===== config.mk =====
export PLATFORM = asap7
export DESIGN_NAME = axi4_lite_rr_arbiter
export DESIGN_NICKNAME = d
export VERILOG_FILES = /design/src/rtl/axi4_lite_rr_arbiter.sv
export SDC_FILE = /design/constraint.sdc
export NUM_CORES = 1
export LEC_CHECK = 0
export BUFFER_PORTS_ARGS = -buffer_cell BUFx2_ASAP7_75t_R
export CORE_ASPECT_RATIO = 2
export CORE_UTILIZATION = 46
export CORNER = WC
export CTS_BUF_LIST = BUFx2_ASAP7_75t_R BUFx4_ASAP7_75t_R BUFx8_ASAP7_75t_R
export CTS_CLUSTER_DIAMETER = 40
export DETAILED_ROUTE_END_ITERATION = 10
export GPL_TIMING_DRIVEN = 0
export PLACE_DENSITY = 0.81
export SLEW_MARGIN = 10
export SYNTH_ARGS = -nofsm -noshare
export SYNTH_HDL_FRONTEND = slang
export SYNTH_SLANG_ARGS = --single-unit

===== constraint.sdc =====
# times in ps, capacitances in fF
create_clock -name ACLK -period 420 [get_ports ACLK]
set_input_delay 84 -clock ACLK [delete_from_list [all_inputs] [get_ports ACLK]]
set_output_delay 84 -clock ACLK [all_outputs]
set_load 2 [all_outputs]

===== src/rtl/axi4_lite_rr_arbiter.sv =====
// Round-robin arbiter sharing one AXI4-Lite slave between NUM_REQ requesters.
// Each requester issues single-beat read/write commands over a req/done port.
// Commands are registered on grant and replayed onto the master interface, so
// AXI address/data stay stable while VALID is high and no VALID depends on READY.
module axi4_lite_rr_arbiter #(
    parameter int ADDRESS_WIDTH = 32,
    parameter int DATA_WIDTH    = 32,
    parameter int NUM_REQ       = 2
) (
    input  logic                            ACLK,
    input  logic                            ARESET,
    input  logic [NUM_REQ-1:0]              REQ,
    input  logic [NUM_REQ-1:0]              REQ_WE,
    input  logic [NUM_REQ*ADDRESS_WIDTH-1:0] REQ_ADDR,
    input  logic [NUM_REQ*DATA_WIDTH-1:0]   REQ_WDATA,
    input  logic [NUM_REQ*DATA_WIDTH/8-1:0] REQ_WSTRB,
    output logic [NUM_REQ-1:0]              REQ_DONE,
    output logic [DATA_WIDTH-1:0]           REQ_RDATA,
    output logic [1:0]                      REQ_RESP,
    output logic [NUM_REQ-1:0]              GRANT,
    output logic [ADDRESS_WIDTH-1:0]        M_AXI_AWADDR,
    output logic                            M_AXI_AWVALID,
    input  logic                            M_AXI_AWREADY,
    output logic [DATA_WIDTH-1:0]           M_AXI_WDATA,
    output logic [DATA_WIDTH/8-1:0]         M_AXI_WSTRB,
    output logic                            M_AXI_WVALID,
    input  logic                            M_AXI_WREADY,
    input  logic [1:0]                      M_AXI_BRESP,
    input  logic                            M_AXI_BVALID,
    output logic                            M_AXI_BREADY,
    output logic [ADDRESS_WIDTH-1:0]        M_AXI_ARADDR,
    output logic                            M_AXI_ARVALID,
    input  logic                            M_AXI_ARREADY,
    input  logic [DATA_WIDTH-1:0]           M_AXI_RDATA,
    input  logic [1:0]                      M_AXI_RRESP,
    input  logic                            M_AXI_RVALID,
    output logic                            M_AXI_RREADY
);

    localparam int STRB_WIDTH = DATA_WIDTH / 8;
    localparam int IW         = (NUM_REQ > 1) ? $clog2(NUM_REQ) : 1;

    typedef enum logic [2:0] {
        S_IDLE,
        S_WRITE,
        S_WRESP,
        S_RADDR,
        S_RDATA,
        S_DONE
    } state_t;

    state_t                   state, state_next;
    logic [IW-1:0]            owner, last_grant, pick, cand;
    logic                     pick_valid;
    logic                     sel_we;
    logic [ADDRESS_WIDTH-1:0] sel_addr;
    logic [DATA_WIDTH-1:0]    sel_wdata;
    logic [STRB_WIDTH-1:0]    sel_wstrb;
    logic                     cmd_we;
    logic [ADDRESS_WIDTH-1:0] cmd_addr;
    logic [DATA_WIDTH-1:0]    cmd_wdata;
    logic [STRB_WIDTH-1:0]    cmd_wstrb;
    logic                     aw_done, w_done;
    logic [DATA_WIDTH-1:0]    rdata_q;
    logic [1:0]               resp_q;
    logic [NUM_REQ-1:0]       owner_onehot;

    // Round-robin search: first set REQ bit starting after last_grant, wrapping.
    always_comb begin
        pick_valid = 1'b0;
        pick       = '0;
        cand       = '0;
        for (int unsigned i = 1; i <= NUM_REQ; i++) begin
            cand = IW'((32'(last_grant) + i) % NUM_REQ);
            if (!pick_valid && REQ[cand]) begin
                pick_valid = 1'b1;
                pick       = cand;
            end
        end
    end

    // Extract the winning requester's command fields from the packed buses.
    always_comb begin
        sel_we    = 1'b0;
        sel_addr  = '0;
        sel_wdata = '0;
        sel_wstrb = '0;
        for (int unsigned i = 0; i < NUM_REQ; i++) begin
            if (pick == IW'(i)) begin
                sel_we    = REQ_WE[i];
                sel_addr  = REQ_ADDR[i*ADDRESS_WIDTH +: ADDRESS_WIDTH];
                sel_wdata = REQ_WDATA[i*DATA_WIDTH +: DATA_WIDTH];
                sel_wstrb = REQ_WSTRB[i*STRB_WIDTH +: STRB_WIDTH];
            end
        end
    end

    // State register.
    always_ff @(posedge ACLK) begin
        if (ARESET) state <= S_IDLE;
        else        state <= state_next;
    end

    // Next-state logic; WRITE leaves once both AW and W have handshaken.
    always_comb begin
        state_next = state;
        case (state)
            S_IDLE:  if (pick_valid) state_next = sel_we ? S_WRITE : S_RADDR;
            S_WRITE: if ((aw_done || M_AXI_AWREADY) && (w_done || M_AXI_WREADY))
                         state_next = S_WRESP;
            S_WRESP: if (M_AXI_BVALID)  state_next = S_DONE;
            S_RADDR: if (M_AXI_ARREADY) state_next = S_RDATA;
            S_RDATA: if (M_AXI_RVALID)  state_next = S_DONE;
            S_DONE:  state_next = S_IDLE;
            default: state_next = S_IDLE;
        endcase
    end

    // Command capture, handshake tracking, response capture and grant history.
    always_ff @(posedge ACLK) begin
        if (ARESET) begin
            owner      <= '0;
            last_grant <= IW'(NUM_REQ - 1);
            cmd_we     <= 1'b0;
            cmd_addr   <= '0;
            cmd_wdata  <= '0;
            cmd_wstrb  <= '0;
            aw_done    <= 1'b0;
            w_done     <= 1'b0;
            rdata_q    <= '0;
            resp_q     <= '0;
        end else begin
            case (state)
                S_IDLE: if (pick_valid) begin
                    owner     <= pick;
                    cmd_we    <= sel_we;
                    cmd_addr  <= sel_addr;
                    cmd_wdata <= sel_wdata;
                    cmd_wstrb <= sel_wstrb;
                    aw_done   <= 1'b0;
                    w_done    <= 1'b0;
                    rdata_q   <= '0;
                    resp_q    <= '0;
                end
                S_WRITE: begin
                    if (M_AXI_AWREADY) aw_done <= 1'b1;
                    if (M_AXI_WREADY)  w_done  <= 1'b1;
                end
                S_WRESP: if (M_AXI_BVALID) resp_q <= M_AXI_BRESP;
                S_RDATA: if (M_AXI_RVALID) begin
                    rdata_q <= M_AXI_RDATA;
                    resp_q  <= M_AXI_RRESP;
                end
                S_DONE:  last_grant <= owner;
                default: ;
            endcase
        end
    end

    assign owner_onehot  = NUM_REQ'(1) << owner;

    assign GRANT         = (state != S_IDLE) ? owner_onehot : '0;
    assign REQ_DONE      = (state == S_DONE) ? owner_onehot : '0;
    assign REQ_RDATA     = rdata_q;
    assign REQ_RESP      = resp_q;

    assign M_AXI_AWADDR  = cmd_addr;
    assign M_AXI_ARADDR  = cmd_addr;
    assign M_AXI_WDATA   = cmd_wdata;
    assign M_AXI_WSTRB   = cmd_wstrb;
    assign M_AXI_AWVALID = (state == S_WRITE) && !aw_done;
    assign M_AXI_WVALID  = (state == S_WRITE) && !w_done;
    assign M_AXI_BREADY  = (state == S_WRESP);
    assign M_AXI_ARVALID = (state == S_RADDR);
    assign M_AXI_RREADY  = (state == S_RDATA);

    logic unused_cmd_we;
    assign unused_cmd_we = cmd_we;

endmodule


# Yosys cells after proc, flatten, opt, wreduce, memory -nomap -nowiden
# Index checks and enable logic that the tools add are counted.
# op_classes
muxes,33
n_shift,1
reduce_logical,20
n_eq_ne,12
n_lt_le_gt_ge,2
addsub,2
# op_table
operator,count
2-to-1 mux 32 bit,4
case mux 32 bit (2 select lines),1
2-to-1 mux 3 bit,5
case mux 3 bit (5 select lines),1
2-to-1 mux 1 bit,12
2-to-1 mux 2 bit,6
"!= test 2 bit, second input constant",6
AND reduction 3 bit,3
"equality test 3 x 2 -> 1 bit, second input constant",2
"equality test 3 bit, second input constant",2
case mux 2 bit (3 select lines),1
nonzero test 3 bit,2
AND reduction 5 bit,1
logical AND 1 bit,4
"< comparator 1 x 2 -> 1 bit, second input constant",2
2-to-1 mux 4 bit,1
case mux 1 bit (2 select lines),2
AND reduction 4 bit,1
nonzero test 2 bit,2
"equality test 3 x 1 -> 1 bit, second input constant",1
logical NOT 1 bit,3
logical NOT 3 bit,1
"adder 1 bit, second input constant",2
logical OR 1 bit,2
3 further kinds,3
# totals
register_bits,109
output_inout_bits,143
in_bits,183
elab_cells,80

# Logic depth before layout (Yosys ltp)
# Gate-level depths: netlist (run 1).
# depth
word_depth,11
ltp_mapped,8
mapped_depth_nobuf,5

# Worst setup path after synthesis (run 1)
# OpenSTA, ideal clock, no wires.
# synth_timing
path_type,register to register
from,reg state[2]
to,reg rdata_q[23] (netlist: REQ_RDATA[23])
setup_time_ps,28.3
t_required_ps,391.7
path_stages_with_launch,9
path_slack_ps,0.7
arrival_time_ps,391.0
n_path_buf,3
path_cell_list,DFFHQNx1 -> INVx2 -> AND3x1 -> BUFx2 -> AO21x1 -> BUFx6f -> BUFx6f -> AND3x1 -> OA21x2
# synth_via
elab_chain_cells,3
word_cells_on_any_way,7
classes_between,3 x eq/ne; 1 x mux; 3 x reduce/logical
# synth_lines
element,line,text
start: declaration,52,"state_t state, state_next;"
start signal: assignment,101,else state <= state_next;
equality test 3 bit / logical NOT 3 bit (equally long branches),133,case (state)
!= test 2 bit (no source line) / nonzero test 2 bit (equally long branches),n/a,
AND reduction 3 bit (no source line),n/a,
end signal: assignment,130,rdata_q <= '0;
end signal: assignment,142,rdata_q <= '0;
end signal: assignment,151,rdata_q <= M_AXI_RDATA;
end: declaration,64,logic [DATA_WIDTH-1:0] rdata_q;
# Parallel ways exist; a longest one is shown, timed or not.
# A chain may end at the register's enable or synchronous reset.

# Final worst setup path (run 1)
# layout_timing
from,reg state[0]
to,out REQ_DONE[1]
# layout_via
elab_chain_cells,2
# layout_lines
element,line,text
equality test 3 bit,163,assign REQ_DONE = (state == S_DONE) ? owner_onehot : '0;
2-to-1 mux 2 bit,163,
end: declaration,17,"output logic [NUM_REQ-1:0] REQ_DONE,"
# No other way between the ends.

==> results of run 1 <==
## logic make-up (layout without fill, tap and decap cells)
family                 after synthesis  in the layout  synth area share, %
buffers and inverters              268            581                 23.8
DFF                                109            109                 33.9
AOI/OAI and AO/OA                  125            125                 15.1
and+or+nand+nor                    290            290                 27.3
## per-layer routing
layer  GRT usage, %  wire length (µm)  vias up
M6                0                 0        0
M1                -                 -     3048
M4             4.34               222      182
M7                0                 0        -
M2             19.7               824     3720
M5             5.09               196        0
M3             24.4              1270      494
## path summary, 6_finish.rpt
kind	from	endpoint	slack, ps
min	ARESET	state[2]	18
max	state[0]	REQ_DONE[1]	-29
max reg2reg	state[2]	REQ_RDATA[22]	-9
min reg2reg	REQ_RDATA[29]	REQ_RDATA[29]	112
## layout make-up
type / instances / area (µm²)
clock inverter: 6 / 0.758
timing repair buffer: 368 / 29.2
inverter: 113 / 5.03
sequential: 109 / 31.8
clock buffer: 10 / 1.09
tap: 148 / 4.32
buffer: 84 / 8.62
fill: 1125 / 79.8
multi-input combinational: 415 / 40.0
## worst register-to-register path, stage delays in order, from the launching register on
cell and delay [ps]:
DFFHQNx1 95, BUFx3 42, AND3x4 48, OA21x2 40, AO21x1 35, BUFx6f 44, BUFx6f 37, AND3x1 36
OA21x2 32
## state kept, by name, indices dropped and copies added, names as in the netlist
register,count
REQ_RDATA,32
w_done,1
M_AXI_WSTRB,4
REQ_RESP,2
M_AXI_WDATA,32
state,3
last_grant,1
aw_done,1
owner,1
M_AXI_ARADDR,32
## power groups by stage
| stage | Clock (mW) | Sequential [mW] | Combinational (mW) |
|---|---|---|---|
| after detailed placement | 0 | 0.403 | 0.782 |
| after CTS | 0.129 | 0.389 | 0.815 |
| after global placement | 0 | 0.402 | 0.778 |
| after floorplan | 0 | 0.400 | 0.594 |
| after global routing | 0.136 | 0.393 | 0.821 |
| final | 0.126 | 0.389 | 0.787 |
## cells in the mapped netlist, types with 2 or more instances
library cell / n / area [µm²]
DFFHQNx1: 109 / 31.8
AO22x1: 3 / 0.394
BUFx2: 69 / 5.03
OR4x1: 2 / 0.204
AND2x2: 142 / 12.4
AO21x1: 3 / 0.262
OR3x1: 69 / 6.04
NOR2x1: 35 / 3.06
BUFx3: 2 / 0.175
OAI22x1: 2 / 0.292
BUFx6f: 81 / 11.8
BUFx4f: 3 / 0.350
OA21x2: 37 / 3.78
AOI21x1: 2 / 0.233
AND3x1: 37 / 3.24
INVx2: 2 / 0.117
AO221x1: 2 / 0.292
OA211x2: 72 / 8.40
OAI21x1: 3 / 0.350
INVx1: 111 / 4.86
## timing repair
item                                    CTS  global route
gates resized for setup                  80            14
endpoints found under the setup margin  108           101
hold endpoints to repair                  1             0
cloned                                   12             0
setup buffers                            22             8
pin swaps                                86            98
hold buffers                              1             0
==> impl_metrics.csv, run 1 <==
group,metric,value,unit
outcome,status,"complete, but fails checks",
outcome,violations,"negative setup slack",
synthesis,avgSynthCellArea,0.119,µm²
floorplan,dieArea,269,µm²
synthesis,syn_inst,792,
sta,drv_slew,0,
sta,fin_crit,449,ps
floorplan,rows,74,
place,dpl.hpwl,2020,µm
layout,final_common_cell,"BUFx2",
sta,setup_viol,61,
synthesis,synth_area,93.9,µm²
place,port_buffers,325,
synthesis,ys_async_sr_fraction,0,%
route,routed_via_density,5.94,
clocking,cts_tree,"done",
worst_setup_path,worst-path-stages,5,
layout,fin_cells,1253,
clocking,cts_buffers,9,
worst_setup_path,worstSetupStartpointType,"flip-flop",
power_and_ir_drop,switchingPower,458,µW
clocking,insertion_delay,98,ps
route,first_iter_violations,136,
power_and_ir_drop,p_leak,1720,nW
worst_setup_path,path_cells,"BUFx3 > BUFx6f > OR3x1 > NOR2x1 > BUFx3",
worst_setup_path,required,336,ps
route,drc,0,
floorplan,fp.dieW,12.1,µm
worst_setup_path,crit_buf_inv,3,
route,num_vias,7444,
sta,finClkSkew,6.81,ps
layout,syn_to_final_growth,28.7,%
power_and_ir_drop,peakVddDrop,4.27,mV
sta,tightestPinTransition,117,ps
place,placedCellCount,1265,
sta,rsz0062_at_grt,"true",
power_and_ir_drop,clkPwrFrac,9.7,%
synthesis,synth_nets,975,
synthesis,synth_ff_type,"DFFHQNx1",
grt,grt_pass1_wl,3740,µm
power_and_ir_drop,p_sw_share,35.2,%
power_and_ir_drop,p_int,843,µW
floorplan,start_util,46.8,%
worst_setup_path,cpPeakStageDelay,97,ps
route,ant_nets,0,
route,routedWlPerCell,2.00,µm
clocking,cts_sinks,109,
synthesis,ys_seq_area_share,33.9,%
synthesis,ys_ff_latch,109,
synthesis,ys.warnings.count,1,
clocking,clk_pin_slew_worst_paths,48,ps
synthesis,post_synth_num_cell_types,26,
power_and_ir_drop,power_frac_comb,60.4,%
layout,nets,1283,
worst_setup_path,critPathTopFamily,"buffers and inverters",
sta,period_share,107,%
sta,fin_ws,-29.5,ps
place,gp_congestion,0.553,
grt,first_global_vias,7629,
layout,final_area,121,µm²
worst_hold_path,hold_depth,3,
worst_setup_path,crit_arrival,365,ps
grt,grt-ovfl-total,0,
layout,n_antenna_cell,0,
worst_setup_path,cpMostUsedCell,"BUFx3",
layout,layout_common_cells,"BUFx2 (397), AND2x2 (140), DFFHQNx1 (109), INVx1 (109), OA211x2 (72)",
floorplan,num_io_pins,326,
route,wirelength,2510,µm
grt,grt_usage,11.0,%
power_and_ir_drop,seqPwrFrac,29.9,%
floorplan,die_h,22.2,µm
sta,holdWs,17.5,ps
power_and_ir_drop,powerDensity,10800,nW/µm²
worst_setup_path,cp_max_fo,3,
grt,grt_start_max_net_pins,19,
place,place_ws,-30.8,ps
sta,hold_viol,0,
clocking,clock_path_buffers,2,
clocking,htree_levels,3,
clocking,cts_root_buf,"BUFx4",
sta,fmax,2220,MHz
place,dpl-instance-area,122,µm²
flow_run,cap_violations,0,
layout,fin_util,60.2,%
layout,drive_above_1_share,65.9,%
power_and_ir_drop,total_power,1.30,mW
worst_setup_path,r2r_cells,8,
worst_setup_path,critPathKind,"reg -> out",
route,first_pass_iters,4,
sta,slew_headroom,63.4,%
floorplan,fp.coreArea,201,µm²
sta,tns,-309,ps
worst_hold_path,hold_path.class,"in -> reg",
worst_setup_path,slowest_stage,"DFFHQNx1",
worst_setup_path,end_kind,"output port",
(Power assumes the default switching activity.)
==> run 2, diff against run 1 <==
--- a/config.mk
+++ b/config.mk
@@ -13,7 +13,7 @@
 export CTS_CLUSTER_DIAMETER = 40
 export DETAILED_ROUTE_END_ITERATION = 10
 export GPL_TIMING_DRIVEN = 0
-export PLACE_DENSITY = 0.81
+export PLACE_DENSITY = 0.88
 export SLEW_MARGIN = 10
 export SYNTH_ARGS = -nofsm -noshare
 export SYNTH_HDL_FRONTEND = slang
==> run 2 against run 1 <==
The flow still finishes with violations (negative setup slack); sequential power barely moved; maximum frequency down 1.4%; via count is 0.70% higher; sequential share of layout area hardly changed; cell count shrank 0.48%; highest routed layer unchanged.
==> impl_metrics.csv, run 2 (synthesis results as in run 1) <==
group,metric,value,unit
worst_setup_path,end_kind,"output port",
sta,drv_slew,0,
grt,grt_start_max_net_pins,20,
route,m4_wirelength,261,µm
worst_setup_path,crit_arrival,372,ps
sta,setup_viol,54,
clocking,cts_tree,"done",
route,first_iter_violations,107,
sta,slew_headroom,66.0,%
floorplan,rows,74,
worst_setup_path,cp-startpoint,"state[0]",
worst_setup_path,crit_buf_inv,3,
worst_setup_path,r2r_cells,8,
clocking,insertion_delay,99,ps
floorplan,die_h,22.2,µm
layout,final_area,121,µm²
sta,fin_ws,-35.7,ps
worst_setup_path,critPathKind,"reg -> out",
grt,grt-ovfl-total,0,
floorplan,fp.coreArea,201,µm²
power_and_ir_drop,peakVddDrop,4.53,mV
route,num_vias,7496,
floorplan,dieArea,269,µm²
worst_setup_path,worst-path-stages,5,
layout,layout_common_cells,"BUFx2 (389), AND2x2 (141), DFFHQNx1 (109)",
worst_setup_path,rrSetupSlack,-29,ps
worst_setup_path,reg2reg_to,"REQ_RDATA[8]",
clocking,cts_buffers,9,
sta,fin_crit,456,ps
flow_run,cap_violations,0,
outcome,violations,"negative setup slack",
route,wirelength,2510,µm
route,routed_via_density,6.01,
worst_setup_path,path_cells,"BUFx3 > AND3x4 > INVx3 > AND2x4 > BUFx6f",
grt,first_global_vias,7885,
layout,final_common_cell,"BUFx2",
floorplan,start_util,46.8,%
route,ant_nets,0,
worst_setup_path,required,336,ps
layout,fin_cells,1247,
grt,grt_pass1_wl,3780,µm
worst_hold_path,hold_path.class,"in -> reg",
worst_setup_path,slowest_stage,"DFFHQNx1",
route,top_layer,"M5",
clocking,clk_pin_slew_worst_paths,49,ps
power_and_ir_drop,powerDensity,10900,nW/µm²
clocking,cts_sinks,109,
sta,finClkSkew,6.87,ps
place,dpl-instance-area,122,µm²
clocking,htree_levels,3,
worst_setup_path,worstSetupStartpointType,"flip-flop",
grt,grt_usage,11.1,%
layout,syn_to_final_growth,28.7,%
sta,period_share,109,%
sta,hold_viol,0,
layout,drive_above_1_share,65.8,%
worst_setup_path,cpPeakStageDelay,113,ps
sta,holdWs,16.7,ps
place,gp_congestion,0.539,
route,dr_wl_m3,1280,µm
sta,rsz0062_at_grt,"true",
route,routedWlPerCell,2.01,µm
worst_setup_path,setup.worst_path.end,"GRANT[0]",
floorplan,num_io_pins,326,
floorplan,fp.dieW,12.1,µm
route,drc,0,
power_and_ir_drop,p_leak,1720,nW
place,dpl.hpwl,2020,µm
worst_setup_path,critPathTopFamily,"flip-flops",
route,drt-m2-wl,773,µm
place,placedCellCount,1265,
worst_setup_path,rr_startpoint,"state[0]",
outcome,status,"complete, but fails checks",
sta,tightestPinTransition,109,ps
clocking,clock_path_buffers,2,
place,port_buffers,325,
layout,n_antenna_cell,0,
layout,nets,1277,
route,first_pass_iters,3,
sta,fmax,2190,MHz
worst_setup_path,cp_max_fo,5,
clocking,cts_root_buf,"BUFx4",
[run 2: changes by cell type in the layout (fill, tap and decap cells not counted), sizes merged]
| cell | change |
|---|---|
| BUF | -6 |
[run 2: stage by stage]
step	utilization, %	setup slack (ps)	power (mW)	TNS [ps]
6_report	60.2	-35.7	1.32	-1153
5_1_grt	60.2	-51.8	1.37	-1886
4_1_cts	61.3	-36.8	1.36	-1181
3_5_place_dp	60.7	-29.5	1.18	-1349
3_3_place_gp	60.7	-29.5	1.18	-1367
2_1_floorplan	-	0.673	0.994	0
[run 2: timing repair]
action,4_1_cts,5_1_grt
setup buffers,23,4
hold buffers,1,0
resized for setup,89,15
setup endpoints to repair,107,94
pin swaps,104,82
endpoints found under the hold margin,1,0
gates cloned,12,0
[run 2: worst min-delay path by stage]
stage	from	endpoint	slack [ps]	depth (start not counted)
global placement	ARESET	state[2]	103	2
global route	ARESET	state[2]	10	3
floorplan	ARESET	state[2]	75	1
finish	ARESET	state[2]	17	3
detailed placement	ARESET	state[2]	104	2
CTS	ARESET	state[2]	11	3
[run 2: final cells by class]
type / instances / area, µm²
sequential: 109 / 31.8
clock buffer: 10 / 0.991
multi-input combinational: 415 / 39.9
timing repair buffer: 362 / 28.9
tap: 148 / 4.32
clock inverter: 6 / 0.860
inverter: 113 / 5.03
buffer: 84 / 9.04
fill: 1031 / 79.8
[run 2: report_power, final]
group | total, mW | internal, mW | switching, mW | leakage [nW]
Sequential | 0.390 | 0.367 | 0.0228 | 297
Clock | 0.128 | 0.0413 | 0.0867 | 28.2
Combinational | 0.799 | 0.443 | 0.354 | 1390
[run 2: worst register-to-register path, stage delays in order, from the launching register on]
cell      delay [ps]
DFFHQNx1         113
BUFx3             43
AND3x4            48
OA21x2            42
AO21x1            36
BUFx6f            44
BUFx12f           34
AND3x1            35
OA21x2            34
[run 2: metal layers]
layer | track usage, % | vias to the layer above
M7 | 0 | -
M5 | 5.29 | 0
M4 | 5.14 | 182
M2 | 18.3 | 3770
M3 | 25.1 | 508
M6 | 0 | 0
M1 | - | 3036
==> run 3, diff against run 2 <==
--- a/config.mk
+++ b/config.mk
@@ -7,13 +7,14 @@
 export LEC_CHECK = 0
 export BUFFER_PORTS_ARGS = -buffer_cell BUFx2_ASAP7_75t_R
 export CORE_ASPECT_RATIO = 2
-export CORE_UTILIZATION = 46
+export CORE_UTILIZATION = 54
 export CORNER = WC
 export CTS_BUF_LIST = BUFx2_ASAP7_75t_R BUFx4_ASAP7_75t_R BUFx8_ASAP7_75t_R
 export CTS_CLUSTER_DIAMETER = 40
 export DETAILED_ROUTE_END_ITERATION = 10
 export GPL_TIMING_DRIVEN = 0
-export PLACE_DENSITY = 0.88
+export PLACE_DENSITY = 0.89
+export REMOVE_ABC_BUFFERS = 1
 export SLEW_MARGIN = 10
 export SYNTH_ARGS = -nofsm -noshare
 export SYNTH_HDL_FRONTEND = slang
==> constraint.sdc (replaced) <==
# times in ps, capacitances in fF
create_clock -name ACLK -period 570 [get_ports ACLK]
set_input_delay 114 -clock ACLK [delete_from_list [all_inputs] [get_ports ACLK]]
set_output_delay 114 -clock ACLK [all_outputs]
set_load 2 [all_outputs]
==> run 3 against run 2 <==
The run now ends clean; register-to-register slack improved by 45 ps; power fell by 37%; cell count fell by 7.6%; global-route usage rose by 0.70 points; count of clock-buffer cells in the layout rose by 2; die area fell by 13%; critical path depth rose by 6; highest routed layer unchanged.
==> impl_metrics.csv, run 3 (synthesis results as in run 1) <==
group,metric,value,unit
outcome,status,"finished, final reports clean",
grt,first_global_vias,7068,
power_and_ir_drop,power_frac_comb,54.5,%
floorplan,dieArea,234,µm²
sta,hold_viol,0,
power_and_ir_drop,p_leak,1530,nW
power_and_ir_drop,powerDensity,7420,nW/µm²
power_and_ir_drop,peakVddDrop,3.30,mV
sta,setup_viol,0,
route,ant_nets,0,
clocking,insertion_delay,98,ps
power_and_ir_drop,p_int,527,µW
layout,multi_input_area,39.8,µm²
flow_run,cap_violations,0,
place,dpl.hpwl,1850,µm
clocking,cts_tree,"done",
grt,grt-ovfl-total,0,
worst_setup_path,end_kind,"flip-flop",
place,port_buffers,325,
layout,layout_common_cells,"BUFx2 (334), AND2x2 (142), INVx1 (110)",
layout,final_common_cell,"BUFx2",
clocking,clock_path_buffers,2,
sta,slew_headroom,75.4,%
floorplan,start_util,55.1,%
grt,grt_usage,11.8,%
worst_hold_path,hold_path.class,"in -> reg",
floorplan,rows,68,
route,routedWlPerCell,1.97,µm
route,wirelength,2270,µm
worst_setup_path,cp-startpoint,"state[2]",
route,drt-m2-wl,683,µm
place,placedCellCount,1128,
worst_setup_path,critPathKind,"reg -> reg",
clocking,htree_levels,3,
route,first_pass_iters,4,
worst_setup_path,worstSetupStartpointType,"flip-flop",
sta,fin_crit,554,ps
layout,drive_above_1_share,62.8,%
floorplan,fp.coreArea,171,µm²
route,drc,0,
clocking,cts_sinks,109,
route,first_iter_violations,128,
worst_setup_path,rr_startpoint,"state[2]",
route,routed_via_density,6.28,
grt,grt_pass1_wl,3500,µm
layout,seq_area,31.8,µm²
power_and_ir_drop,seqPwrFrac,34.8,%
worst_setup_path,required,667,ps
power_and_ir_drop,switchingPower,298,µW
route,m4_wirelength,251,µm
sta,finClkSkew,6.79,ps
sta,drv_slew,0,
clocking,clk_pin_slew_worst_paths,47,ps
sta,period_share,97.3,%
clocking,cts_hold_buf,0,
sta,tightestPinTransition,78.7,ps
sta,fmax,1800,MHz
worst_setup_path,cp_max_fo,11,
layout,fin_cells,1152,
worst_hold_path,holdCritStartpoint,"ARESET",
layout,nets,1194,
worst_setup_path,crit_arrival,651,ps
layout,syn_to_final_growth,18.6,%
power_and_ir_drop,p_sw_share,36.0,%
clocking,cts_root_buf,"BUFx4",
floorplan,die_h,20.6,µm
sta,rsz0062_at_grt,"false",
power_and_ir_drop,clkPwrFrac,10.8,%
layout,n_antenna_cell,0,
floorplan,fp.dieW,11.3,µm
grt,grt_start_max_net_pins,51,
layout,n_fill_cell,828,
route,dr_wl_m3,1100,µm
floorplan,num_io_pins,326,
clocking,cts_buffers,9,
place,gp_congestion,0.585,
power_and_ir_drop,total_power,826,µW
route,num_vias,7231,
[run 3: stage by stage]
step	util, %	area, µm²	hold slack, ps	setup slack (ps)	TNS [ps]
global route	65.3	111	20.8	1.16	0
finish	65.3	111	30.2	15.6	0
CTS	65.2	111	24.4	15.4	0
detailed placement	64.1	109	113	-55.9	-670
global placement	61.1	104	111	-406	-25093
floorplan	-	76.5	105	-270	-8638
[run 3: power by group through the flow]
stage	Combinational [mW]	Clock [mW]	Sequential (mW)
after floorplan	0.276	0	0.296
after global placement	0.412	0	0.298
after detailed placement	0.441	0	0.299
after CTS	0.450	0.0899	0.287
after global routing	0.471	0.0953	0.290
final	0.450	0.0889	0.287
[run 3: final cells by class]
cell class	count	share of cell area, %
clock buffer	12	1.11
clock inverter	4	0.249
inverter	113	4.50
multi-input combinational	415	35.7
sequential	109	28.6
tap	136	3.56
timing repair buffer	363	26.3
[run 3: critical path: stages, from the launching register on]
cell and delay (ps):
DFFHQNx1 104, AND3x4 55, OAI21x1 35, BUFx3 48
BUFx6f 36, BUFx6f 33, BUFx6f 33, BUFx6f 35
BUFx6f 36, BUFx6f 32, OR3x1 43, OA211x2 54
[run 3: metal layers]
| metal | track usage, % | up-vias | part of all wire [%] |
|---|---|---|---|
| M2 | 21.6 | 3603 | 30 |
| M4 | 4.69 | 220 | 11 |
| M5 | 7.94 | 0 | 10 |
| M7 | 0 | - | 0 |
| M6 | 0 | 0 | 0 |
| M3 | 23.7 | 538 | 49 |
| M1 | - | 2870 | - |
[run 3: timing repair]
| action | CTS | global route |
|---|---|---|
| setup buffers | 6 | 2 |
| setup endpoints to repair | 27 | 11 |
| gates resized for setup | 1 | 1 |
[run 3: path summary, 6_finish.rpt]
check	depth (start not counted)	end	slack [ps]
setup reg to reg	11	M_AXI_WDATA[12]	16
hold / removal	2	state[2]	30
setup / recovery	11	M_AXI_WDATA[12]	16
hold reg to reg	2	M_AXI_WSTRB[2]	113
